[src/rtl/fetch_decode_latch.sv]
// fetch_decode_latch: fetch/decode pipeline register with two-word instruction assembly.
//   clk, rstn (sync, active-high reset)
//   in : i_instruction, i_pc, i_pc_1, i_valid, i_stall, i_flush
//   out: o_instruction, o_immediate, o_pc, o_pc_1, o_valid, o_has_imm (registered)
//        o_fetch_hold (combinational), o_bubble_cnt (saturating count of o_valid=0 edges)
module fetch_decode_latch #(
  parameter int INSTR_WIDTH = 16,
  parameter int PC_WIDTH    = 12,
  parameter int IMM_BIT     = 0,
  parameter int CNT_WIDTH   = 16
) (
  input  logic                   clk,
  input  logic                   rstn,
  input  logic [INSTR_WIDTH-1:0] i_instruction,
  input  logic [PC_WIDTH-1:0]    i_pc,
  input  logic [PC_WIDTH-1:0]    i_pc_1,
  input  logic                   i_valid,
  input  logic                   i_stall,
  input  logic                   i_flush,
  output logic [INSTR_WIDTH-1:0] o_instruction,
  output logic [INSTR_WIDTH-1:0] o_immediate,
  output logic [PC_WIDTH-1:0]    o_pc,
  output logic [PC_WIDTH-1:0]    o_pc_1,
  output logic                   o_valid,
  output logic                   o_has_imm,
  output logic                   o_fetch_hold,
  output logic [CNT_WIDTH-1:0]   o_bubble_cnt
);
  typedef enum logic {S_OP, S_IMM} state_t;
  state_t                 state_q, state_d;
  logic [INSTR_WIDTH-1:0] pend_op_q, pend_op_d, instr_q, instr_d, imm_q, imm_d;
  logic [PC_WIDTH-1:0]    pend_pc_q, pend_pc_d, pc_q, pc_d, pc1_q, pc1_d;
  logic                   valid_q, valid_d, has_imm_q, has_imm_d;
  logic [CNT_WIDTH-1:0]   cnt_q, cnt_d;
  logic                   advance, is_two_word;
  assign advance     = ~i_flush & ~i_stall & i_valid;
  assign is_two_word = i_instruction[IMM_BIT];
  always_ff @(posedge clk) begin
    if (rstn) begin
      state_q   <= S_OP;
      pend_op_q <= '0;
      pend_pc_q <= '0;
      instr_q   <= '0;
      imm_q     <= '0;
      pc_q      <= '0;
      pc1_q     <= '0;
      valid_q   <= 1'b0;
      has_imm_q <= 1'b0;
      cnt_q     <= '0;
    end else begin
      state_q   <= state_d;
      pend_op_q <= pend_op_d;
      pend_pc_q <= pend_pc_d;
      instr_q   <= instr_d;
      imm_q     <= imm_d;
      pc_q      <= pc_d;
      pc1_q     <= pc1_d;
      valid_q   <= valid_d;
      has_imm_q <= has_imm_d;
      cnt_q     <= cnt_d;
    end
  end
  always_comb begin
    state_d = state_q;
    if (i_flush) state_d = S_OP;
    else if (advance) state_d = (state_q == S_OP && is_two_word) ? S_IMM : S_OP;
  end
  always_comb begin
    pend_op_d = pend_op_q;
    pend_pc_d = pend_pc_q;
    instr_d   = instr_q;
    imm_d     = imm_q;
    pc_d      = pc_q;
    pc1_d     = pc1_q;
    valid_d   = valid_q;
    has_imm_d = has_imm_q;
    if (i_flush) begin
      pend_op_d = '0;
      pend_pc_d = '0;
      instr_d   = '0;
      imm_d     = '0;
      valid_d   = 1'b0;
      has_imm_d = 1'b0;
    end else if (!i_stall) begin
      imm_d     = '0;
      valid_d   = 1'b0;
      has_imm_d = 1'b0;
      if (i_valid && state_q == S_IMM) begin
        instr_d   = pend_op_q;
        imm_d     = i_instruction;
        pc_d      = pend_pc_q;
        pc1_d     = i_pc_1;
        valid_d   = 1'b1;
        has_imm_d = 1'b1;
      end else if (i_valid && is_two_word) begin
        pend_op_d = i_instruction;
        pend_pc_d = i_pc;
      end else if (i_valid) begin
        instr_d = i_instruction;
        pc_d    = i_pc;
        pc1_d   = i_pc_1;
        valid_d = 1'b1;
      end
    end
    cnt_d = (!valid_d && cnt_q != '1) ? cnt_q + 1'b1 : cnt_q;
  end
  assign o_fetch_hold  = i_stall & ~i_flush;
  assign o_instruction = instr_q;
  assign o_immediate   = imm_q;
  assign o_pc          = pc_q;
  assign o_pc_1        = pc1_q;
  assign o_valid       = valid_q;
  assign o_has_imm     = has_imm_q;
  assign o_bubble_cnt  = cnt_q;
endmodule

[config.mk]
export PLATFORM = asap7
export DESIGN_NAME = fetch_decode_latch
export DESIGN_NICKNAME = d
export VERILOG_FILES = /design/src/rtl/fetch_decode_latch.sv
export SDC_FILE = /design/constraint.sdc
export NUM_CORES = 1
export LEC_CHECK = 0
export BUFFER_PORTS_ARGS = -buffer_cell BUFx4_ASAP7_75t_R
export CAP_MARGIN = 30
export CORE_MARGIN = 1
export CORE_UTILIZATION = 55
export CORNER = TC
export DETAILED_ROUTE_END_ITERATION = 12
export GPL_TIMING_DRIVEN = 0
export PLACE_DENSITY = 0.82
export SLEW_MARGIN = 25
export SYNTH_ARGS = -nofsm -noshare
export SYNTH_HDL_FRONTEND = slang
export SYNTH_SLANG_ARGS = --single-unit
[constraint.sdc]
# times in ps, capacitances in fF
create_clock -name clk -period 340 [get_ports clk]
set_input_delay 68 -clock clk [delete_from_list [all_inputs] [get_ports clk]]
set_output_delay 68 -clock clk [all_outputs]
set_load 1 [all_outputs]
# Word-level counts from Yosys, hierarchy flattened
# Cells that the tools add are included.
[classes]
addsub = 1
eq_ne = 2
muxes = 17
n_bitwise = 7
reduce_logical = 10
[op_table]
columns = ["op", "n"]
rows = [
  ["12-bit 2-to-1 mux", 6],
  ["16-bit 2-to-1 mux", 4],
  ["16-bit by 1-bit adder with 16-bit output, second input constant", 1],
  ["16-bit != test, second input constant", 1],
  ["1-bit 2-to-1 mux", 7],
  ["3-bit AND reduction", 2],
  ["1-bit logical AND", 4],
  ["1-bit NOT", 4],
  ["4-bit AND reduction", 1],
  ["1-bit bitwise AND", 3],
  ["2-bit != test, second input constant", 1],
  ["2-bit nonzero test", 1],
  ["2-bit OR reduction", 1],
  ["1-bit zero test", 1],
]
[totals]
regBits = 103
input_bits = 45
out_inout_bits = 75
elab_cells = 47

# Longest topological paths before layout
# Gate-level depths: netlist of the first run.
[depth]
word_depth = 7
mapped_depth = 7
depth_no_buf = 6

# Least setup slack after synthesis of the first run
# Ideal clock, no wire load.
[synth_path]
path_type = "reg2reg"
from = "register cnt_q[0], in the netlist o_bubble_cnt[0]"
to = "register cnt_q[14], in the netlist o_bubble_cnt[14]"
setup_time_ps = 14.9
arrival_time_ps = 276.1
t_required_ps = 325.1
path_slack_ps = 49.0
stages_incl_launch_ff = 7
path_buffers = 0
period_less_slack_ps = 291.0
path_cell_list = "DFFHQNx1 > OR4x1 > OR3x2 > OR3x1 > OR4x1 > XNOR2x1 > AND2x4"
[synth_via]
elab_chain_cells = 2
elab_cells_between_ends = 3
classes_between = "add/sub: 1; eq/ne: 1; reduce/logical: 1"
[synth_rtl]
columns = ["item", "line", "rtl"]
rows = [
  ["start, declared", "34", "logic [CNT_WIDTH-1:0] cnt_q, cnt_d;"],
  ["start signal, assigned", "60", "cnt_q <= cnt_d;"],
  ["parallel branches: the longest is 2 deep, another holds 16-bit by 1-bit adder with 16-bit output", "-", ""],
]
# Several ways; the timed one is not identified.
# A chain may end at the register's enable or synchronous reset.

# Final worst setup path of the first run
[layout_path]
from = "register cnt_q[0], in the netlist o_bubble_cnt[0]"
to = "register cnt_q[11], in the netlist o_bubble_cnt[11]"
# The elaborated chain is that of the path after synthesis.

==> results.md, run 1 <==
* Max VDD drop at 4.371 mV
* Worst skew pair latency at 66 ps
* H-Tree Depth at 3
* CTS tree: done
* Crit-path cells: OR4x1 -> OR3x2 -> NOR3x1 -> OR5x1 -> XNOR2x2 -> AND2x2
* Final setup TNS at 0 ps
* Largest net degree at the start of global routing at 18
* Post-CTS Setup Repair Bufs at 0
* Layout Area Growth over Synthesis at 25.13%
* Net switching power at 164.3 µW
* First-pass GRT wire length at 2.236 mm
* Fin Hold WS at 21.72 ps
* Worst path arrival time at 379 ps
* # fillers at 615
* Crit Path Class: register to register
* Post-synthesis sequential element count at 103
* Hold endpoint: o_pc[11]$_SDFFE_PP0P_
* Status: complete, no violations
* Slew headroom at 74.94%
* Number of placed instances, taps included at 696
* Routed WL per cell at 1.952 µm
* Most frequent cells in the layout: BUFx4 (126), DFFHQNx1 (103), INVx1 (80)
* Post-Syn Area at 65.61 µm²
* Area of the multi-input gates at 29.58 µm²
* CP delay by family, top: simple AND/OR/NAND/NOR gates
* Reg2reg end: o_bubble_cnt[11]$_SDFFE_PP0P_
* GRT overflow at 0
* Power density over the cells at 8308 nW/µm²
* Routability Congestion at 0.5409
* Die height at 12.92 µm
* Syn nets at 544
* Tot Pwr at 682.1 µW
* Via density at 6.900
* Commonest non-fill, non-tap cell in the layout: BUFx4
* Sequential Power Share at 54.5%
* Tcrit/Tclk final at 92.85%
* Placement Setup Slack at 2.486 ps
* Setup ws final at 24.32 ps
* Crit path time final at 315.7 ps
* Min-delay src: rstn
* Yosys Warn Count at 1
* Die width at 12.92 µm
* Register area at 30.03 µm²
* Syn Inst Count at 499
* Ant diodes at 0
* Resize count post-CTS at 0
* Worst Skew at 4.487 ps
* Max clock buf depth at 2
* Hold buffer count at CTS at 0
* Starting Density at 55.97%
* Comb pwr share at 10.6%
* R2r startpoint: o_bubble_cnt[0]$_SDFFE_PP0P_
* Clk network pwr share at 34.9%
* Worst path buffer plus inverter count at 0
* FF-to-FF setup slack at 24 ps
* Post-DP HPWL at 1.050 mm
* Worst path required time at 404 ps
* Root Driver: BUFx4
* Peak Freq at 3.168 GHz
* Synth cell types at 25
* Worst path slowest cell: DFFHQNx1
* Post-synthesis sequential area ratio at 45.78%
* CTS Sinks at 103
* Worst Reg-to-Reg Cells at 6
* Pint at 517.7 µW
* Num rows at 40
* Worst Setup End Kind: register
* Startpoint types: register
* Drt pass-1 iters at 3
* Input/output buffers at 117
* Via count at 4,913
* Core ar. at 117.2 µm²
* Die Footprint at 167.0 µm²
* Vias in the first global route at 4,653
* Final Non-Filler Cells at 712
* Synthesized area per cell at 0.1315 µm²
* Max-cap violations at 0
* Clk slew on worst S/H paths at 32 ps
* Layout cell share with drive strength beyond 1 at 42.41%
* Detailed Route WL at 1.390 mm
* Nets at 672
* Hold Crit Class: input port to register
* Fin. Hold Viols at 0
* Measured slew at the worst slew-check pin at 80.18 ps
* Max Fanout on Critical Path at 7
* Number of top-level pins at 120
* Leak pwr at 0.08200 µW
* Iter 0 DRT Violations at 123
* Final slew viol count at 0
* Unrepaired setup endpoints after global routing: false
* Hold path cells at 2
* CP peak stage delay at 76 ps
* GRT Util Overall at 10.26%
* Sw Share at 24.08%
* Final setup viols at 0
* # DRC at 0
* CTS Buf Count at 9
* DRT antenna net count at 0
-- routing by layer --
layer	vias to the layer above	routed length, µm	global-route usage (%)
M4	67	140	2.790
M3	336	671	21.06
M5	0	40	2.534
M6	0	0	0
M2	2595	537	23.61
M7	-	0	0
M1	1915	-	-
-- registers in the layout, summed over array words and instances, names as in the netlist --
signal / flops
o_instruction: 16
o_pc: 12
state_q: 1
pend_pc_q: 12
o_valid: 1
o_has_imm: 1
o_bubble_cnt: 16
o_immediate: 16
o_pc_1: 12
pend_op_q: 16
-- metrics by stage --
stage          util, %  instance area, µm²
2_1_floorplan        -               65.61
3_3_place_gp     68.15               79.88
3_5_place_dp     68.15               79.88
4_1_cts          70.04               82.10
5_1_grt          70.04               82.10
6_report         70.04               82.10
-- worst max path at each step --
stage / from / endpoint / depth (start not counted)
2_1_floorplan: o_bubble_cnt[0]$_SDFFE_PP0P_ / o_bubble_cnt[14]$_SDFFE_PP0P_ / 6
3_3_place_gp: i_stall / o_bubble_cnt[15]$_SDFFE_PP0P_ / 8
3_5_place_dp: i_stall / o_bubble_cnt[15]$_SDFFE_PP0P_ / 8
4_1_cts: o_bubble_cnt[0]$_SDFFE_PP0P_ / o_bubble_cnt[11]$_SDFFE_PP0P_ / 6
5_1_grt: o_bubble_cnt[0]$_SDFFE_PP0P_ / o_bubble_cnt[11]$_SDFFE_PP0P_ / 6
6_report: o_bubble_cnt[0]$_SDFFE_PP0P_ / o_bubble_cnt[11]$_SDFFE_PP0P_ / 6
-- cell type report --
cell class              count  share of cell area, %
plain buffers              34                  3.037
clock buffers              13                  2.291
clock inverters             3                 0.4085
inverters                  80                  4.262
multi-input cells         282                  36.03
flip-flops and latches    103                  36.58
well taps                  80                  2.841
repair buffers            117                  14.54
-- power by group through the flow --
| stage | logic, µW | registers [µW] | clock network (µW) |
|---|---|---|---|
| after global routing | 75.7 | 372 | 249 |
| after global placement | 71.1 | 388 | 0 |
| final | 72.1 | 372 | 238 |
| after detailed placement | 72.0 | 388 | 0 |
| after floorplan | 40.4 | 387 | 0 |
| after CTS | 72.4 | 372 | 238 |
-- cells by family (layout without fill, tap and decap cells) --
| kind of cell | count (synthesis) | in the layout | synth area share, % |
|---|---|---|---|
| DFF | 103 | 103 | 45.78 |
| buffers and inverters | 114 | 247 | 9.133 |
| and+or+nand+nor | 157 | 157 | 21.82 |
| AOI/OAI and AO/OA | 120 | 120 | 22.02 |
| xor gates and xnor gates | 5 | 5 | 1.244 |
-- cells in the mapped netlist --
cell type  instances  share of area (%)
AND2x2            23                3.1
AND2x4             1               0.22
AND3x1             9                1.2
AO21x1            17                2.3
AO22x1            17                3.4
AOI211x1          12                3.2
AOI21x1            5               0.89
BUFx2             33                3.7
BUFx3              1               0.13
DFFHQNx1         103                 46
INVx1             80                5.3
NAND2x1           64                8.5
NAND3x2            1               0.44
NOR2x1            21                2.8
NOR3x1             1               0.24
OA211x2           67                 12
OAI21x1            2               0.36
OR2x2              3               0.40
OR3x1             21                2.8
OR3x2              1               0.16
OR4x1              8                1.2
OR4x2              1               0.18
OR5x1              3               0.53
XNOR2x1            1               0.27
XNOR2x2            4               0.98
No activity file was read; power rests on OpenSTA's default activity.
==> inputs of run 2 (changes only) <==
--- a/config.mk
+++ b/config.mk
@@ -8,11 +8,12 @@
 export BUFFER_PORTS_ARGS = -buffer_cell BUFx4_ASAP7_75t_R
 export CAP_MARGIN = 30
 export CORE_MARGIN = 1
-export CORE_UTILIZATION = 55
+export CORE_UTILIZATION = 25
 export CORNER = TC
 export DETAILED_ROUTE_END_ITERATION = 12
 export GPL_TIMING_DRIVEN = 0
-export PLACE_DENSITY = 0.82
+export HOLD_SLACK_MARGIN = 12.0
+export MAX_ROUTING_LAYER = M5
 export SLEW_MARGIN = 25
 export SYNTH_ARGS = -nofsm -noshare
 export SYNTH_HDL_FRONTEND = slang
==> run 2 against run 1 <==
Critical path depth stayed put. Via count is 3.2% lower. Total power up 1.6%. Largest cell class unchanged. Non-clock buffer count unchanged. First-iteration DRC count down 34%. Hold slack better by 1.9 ps.
==> results.md, run 2 (synthesis gave the netlist of run 1 again) <==
* Routability Congestion at 0.5661 (+4.7%)
* First-pass GRT wire length at 2.386 mm (+6.7%)
* Tcrit/Tclk final at 92.70% (-0.15 points)
* Unrepaired setup endpoints after global routing: false
* Hold Crit Class: input port to register
* Peak Freq at 3.173 GHz (+0.16%)
* Max clock buf depth at 2 (unchanged)
* Final setup TNS at 0 ps (unchanged)
* Leak pwr at 0.08211 µW (+0.14%)
* Ant diodes at 0 (unchanged)
* Startpoint types: register
* Max-cap violations at 0 (unchanged)
* Nets at 672 (unchanged)
* Design Area, Final at 83.25 µm² (+1.4%)
* Status: complete, no violations
* Post-CTS Setup Repair Bufs at 0 (unchanged)
* Num rows at 59 (+48%)
* Layout Area Growth over Synthesis at 26.89%
* GRT overflow at 0 (unchanged)
* Final setup viols at 0 (unchanged)
* Die Footprint at 331.2 µm² (+98%)
* Measured slew at the worst slew-check pin at 81.47 ps (+1.290 ps)
* Worst Skew at 5.423 ps (+0.9363 ps)
* Final slew viol count at 0 (unchanged)
* Worst Setup End Kind: register
* Resize count post-CTS at 0 (unchanged)
* Starting Density at 25.51% (-30 points)
* Number of top-level pins at 120 (unchanged)
* # fillers at 1,235 (+100%)
* Core ar. at 257.2 µm² (+120%)
* Tot Pwr at 693.3 µW (+1.6%)
* Area after detailed placement at 80.99 µm² (+1.4%)
* Root Driver: BUFx4
* Via density at 6.348 (-8.0%)
* Setup ws final at 24.84 ps (+0.5173 ps)
* Worst path required time at 404 ps (about the same)
* Commonest non-fill, non-tap cell in the layout: BUFx4
* Routed WL per cell at 2.142 µm (+9.7%)
* Layout cell share with drive strength beyond 1 at 42.31% (-0.091 points)
* Clk slew on worst S/H paths at 30 ps (about the same)
* Max Fanout on Critical Path at 7 (unchanged)
* Fin. Hold Viols at 0 (unchanged)
* Detailed Route WL at 1.604 mm (+15%)
* Largest net degree at the start of global routing at 16 (-2)
* Placement Setup Slack at -1.171 ps (-3.657 ps)
* Die width at 18.20 µm (+41%)
* Crit Path Class: register to register
* Power density over the cells at 8327 nW/µm² (+0.23%)
* GRT Util Overall at 7.681% (-2.6 points)
* CTS tree: done
* Iter 0 DRT Violations at 81 (-34%)
* DRT antenna net count at 0 (unchanged)
* Worst skew pair latency at 68 ps (+2 ps)
* CTS Sinks at 103 (unchanged)
* Drt pass-1 iters at 3 (unchanged)
* Vias in the first global route at 4,463 (-4.1%)
* CTS Buf Count at 9 (unchanged)
* Die height at 18.20 µm (+41%)
* Worst path arrival time at 379 ps (about the same)
* H-Tree Depth at 3 (unchanged)
* Hold buffer count at CTS at 0 (unchanged)
* Fin Hold WS at 23.64 ps (+1.922 ps)
* # DRC at 0 (unchanged)
* Crit path time final at 315.2 ps (-0.5173 ps)
* Most frequent cells in the layout: BUFx4 (126), DFFHQNx1 (103), INVx1 (80)
* Via count at 4,755 (-3.2%)
* Post-DP HPWL at 1.183 mm (+13%)
* Input/output buffers at 117 (unchanged)
* Max VDD drop at 2.070 mV (-53%)
* Slew headroom at 74.54% (-0.40 points)
[run 2: final cells by class]
class	instances	area, µm²	area share, %
multi-input cells	282	29.58	35.53
inverters	80	3.499	4.203
well taps	118	3.441	4.133
clock buffers	15	2.260	2.715
plain buffers	34	2.493	2.995
repair buffers	117	11.94	14.34
flip-flops and latches	103	30.03	36.08
[run 2: routing by layer]
layer	vias up	wire length, µm	GRT usage (%)
M5	0	83	2.546
M2	2533	732	14.46
M3	225	685	10.44
M6	0	0	-
M4	83	102	1.662
M1	1914	-	-
M7	-	0	-
[run 2: worst paths after layout]
kind | end | cells after the start | slack, ps | start
setup / recovery | o_bubble_cnt[11]$_SDFFE_PP0P_ | 6 | 25 | o_bubble_cnt[0]$_SDFFE_PP0P_
setup reg to reg | o_bubble_cnt[11]$_SDFFE_PP0P_ | 6 | 25 | o_bubble_cnt[0]$_SDFFE_PP0P_
hold / removal | o_pc[0]$_SDFFE_PP0P_ | 2 | 24 | rstn
hold reg to reg | pend_op_q[0]$_SDFFE_PP0P_ | 1 | 53 | pend_op_q[0]$_SDFFE_PP0P_
[run 2: where the power goes]
part / total [µW] / switching (µW) / internal [µW]
Sequential: 372 / 5.52 / 367
Clock: 248 / 119 / 130
Combinational: 72.7 / 34.6 / 38.1
Total: 693 / 159 / 534
[run 2: critical path, stage by stage, from the launching register on]
cell,delay [ps]
DFFHQNx1,74
OR4x1,58
OR3x2,48
NOR3x1,32
OR5x1,41
XNOR2x2,38
AND2x2,19
[run 2: through the flow]
stage | std cells | util, %
after global placement | 734 | 31.49
final | 749 | 32.37
after global routing | 749 | 32.37
after floorplan | 499 | -
after CTS | 749 | 32.37
after detailed placement | 734 | 31.49
==> inputs of run 3 (changes only) <==
--- a/config.mk
+++ b/config.mk
@@ -11,7 +11,6 @@
 export CORE_UTILIZATION = 25
 export CORNER = TC
 export DETAILED_ROUTE_END_ITERATION = 12
-export GPL_TIMING_DRIVEN = 0
 export HOLD_SLACK_MARGIN = 12.0
 export MAX_ROUTING_LAYER = M5
 export SLEW_MARGIN = 25
==> run 3 against run 2 <==
Register-to-register slack gained 18 ps. Cell count fell by 2.7%. Clock power increased by 8.1%. Worst setup slack improved by 18 ps. Utilization decreased by 0.30 points. Sequential share of layout area rose by 0.34 points. First-iteration DRC count grew 16%. Clock skew shrank 0.76 ps. Critical path depth stayed put. Die area unchanged.
==> results.md, run 3 (synthesis gave the netlist of run 1 again) <==
* Final setup TNS at 0 ps (unchanged)
* Unrepaired setup endpoints after global routing: false
* GRT overflow at 0 (unchanged)
* Worst Skew at 4.661 ps (-0.7619 ps)
* Worst path required time at 397 ps (-6 ps)
* Fin. Hold Viols at 0 (unchanged)
* GRT Util Overall at 6.937% (-0.74 points)
* Clk slew on worst S/H paths at 32 ps (about the same)
* Routed WL per cell at 1.962 µm (-8.4%)
* Worst path buffer plus inverter count at 0 (unchanged)
* Via count at 4,634 (-2.5%)
* Crit Path Class: register to register
* CP delay by family, top: simple AND/OR/NAND/NOR gates
* Max clock buf depth at 2 (unchanged)
* Via density at 6.357 (+0.13%)
* Final Non-Filler Cells at 729 (-2.7%)
* Worst Setup End Kind: register
* Die Footprint at 331.2 µm² (unchanged)
* Measured slew at the worst slew-check pin at 147.4 ps (+65.93 ps)
* Die width at 18.20 µm (unchanged)
* Die height at 18.20 µm (unchanged)
* # DRC at 0 (unchanged)
* Hold buffer count at CTS at 0 (unchanged)
* Detailed Route WL at 1.430 mm (-11%)
* CTS Buf Count at 9 (unchanged)
* Input/output buffers at 119 (+1.7%)
* First-pass GRT wire length at 2.212 mm (-7.3%)
* Layout cell share with drive strength beyond 1 at 40.43% (-1.9 points)
* Post-DP HPWL at 978.1 µm (-17%)
* Nets at 651 (-3.1%)
* Worst path arrival time at 355 ps (-24 ps)
* CP peak stage delay at 75 ps (about the same)
* Crit path time final at 297.7 ps (-17.50 ps)
* Resize count post-CTS at 0 (unchanged)
* Layout Area Growth over Synthesis at 25.71%
* Status: complete, no violations
* Worst path slowest cell: DFFHQNx1
* Worst skew pair latency at 68 ps (about the same)
* Vias in the first global route at 4,309 (-3.5%)
* Max-cap violations at 0 (unchanged)
* Post-CTS Setup Repair Bufs at 0 (unchanged)
* Slew headroom at 53.94% (-21 points)
* Max VDD drop at 2.139 mV (+3.3%)
* CTS tree: done
* Iter 0 DRT Violations at 94 (+16%)
* Root Driver: BUFx4
* Most frequent cells in the layout: BUFx4 (128), DFFHQNx1 (103), INVx1 (80)
* H-Tree Depth at 3 (unchanged)
* DRT antenna net count at 0 (unchanged)
* Drt pass-1 iters at 3 (unchanged)
* Largest net degree at the start of global routing at 57 (+41)
* Number of placed instances, taps included at 713 (-2.9%)
* Commonest non-fill, non-tap cell in the layout: BUFx4
* Routability Congestion at 0.5763 (+1.8%)
* Ant diodes at 0 (unchanged)
* Final slew viol count at 0 (unchanged)
* Peak Freq at 3.360 GHz (+5.9%)
* CTS Sinks at 103 (unchanged)
* Starting Density at 25.51% (unchanged)
* Core ar. at 257.2 µm² (unchanged)
* Number of top-level pins at 120 (unchanged)
* Num rows at 59 (unchanged)
* Startpoint types: register
* Final setup viols at 0 (unchanged)
* Tcrit/Tclk final at 87.55% (-5.1 points)
* Hold Crit Class: input port to register
* Crit-path cells: OR4x1 -> OR3x2 -> NOR3x1 -> OR3x1 -> XNOR2x2 -> AND2x2
* Leak pwr at 0.08178 µW (-0.41%)
* Max Fanout on Critical Path at 7 (unchanged)
* Power density over the cells at 8608 nW/µm² (+3.4%)
==> run 3: cell count changes in the layout (fill, tap and decap cells not counted), sizes merged <==
cell and change:
INV +2, BUF -22
==> run 3: final timing paths <==
path	end	cells after the start	slack [ps]	from
hold reg to reg	pend_op_q[0]$_SDFFE_PP0P_	1	52	pend_op_q[0]$_SDFFE_PP0P_
setup reg to reg	o_bubble_cnt[4]$_SDFFE_PP0P_	6	42	o_bubble_cnt[0]$_SDFFE_PP0P_
hold / removal	o_bubble_cnt[15]$_SDFFE_PP0P_	2	29	rstn
setup / recovery	o_bubble_cnt[4]$_SDFFE_PP0P_	6	42	o_bubble_cnt[0]$_SDFFE_PP0P_
==> run 3: worst register-to-register path, stage by stage (launching register included) <==
cell and delay [ps]:
DFFHQNx1 75, OR4x1 47, OR3x2 43, NOR3x1 33
OR3x1 41, XNOR2x2 31, AND2x2 19
==> run 3: area by class of cell <==
cell class,count,area [µm²]
multi-input cells,282,29.58
flip-flops and latches,103,30.03
inverters,80,3.499
fillers,1200,174.7
clock inverters,2,0.1458
well taps,118,3.441
repair buffers,130,13.40
clock buffers,14,2.377
==> run 3: power by group <==
| group | internal, µW | switching, µW |
|---|---|---|
| combinational | 37.5 | 32.5 |
| sequential | 366 | 5.48 |
| clock | 144 | 124 |
| total | 548 | 162 |
==> run 3: stage by stage <==
stage	setup WS, ps	power [µW]	hold slack, ps	area (µm²)	util, %
4_1_cts	44.48	716.5	27.21	82.48	32.07
5_1_grt	36.39	730.6	25.67	82.48	32.07
3_3_place_gp	27.90	458.7	52.78	79.96	31.09
6_report	42.34	710.0	29.07	82.48	32.07
2_1_floorplan	49.02	427.7	51.43	65.61	-
3_5_place_dp	25.17	458.7	53.59	79.96	31.09
==> run 3: layer usage <==
layer	vias to the layer above	share of wire, %	track usage [%]	wire length, µm
M1	1874	-	-	-
M2	2458	44	12.79	633
M3	223	43	9.306	618
M4	79	7.6	1.913	108
M5	0	4.8	2.361	69
M6	0	0	-	0
M7	-	0	-	0
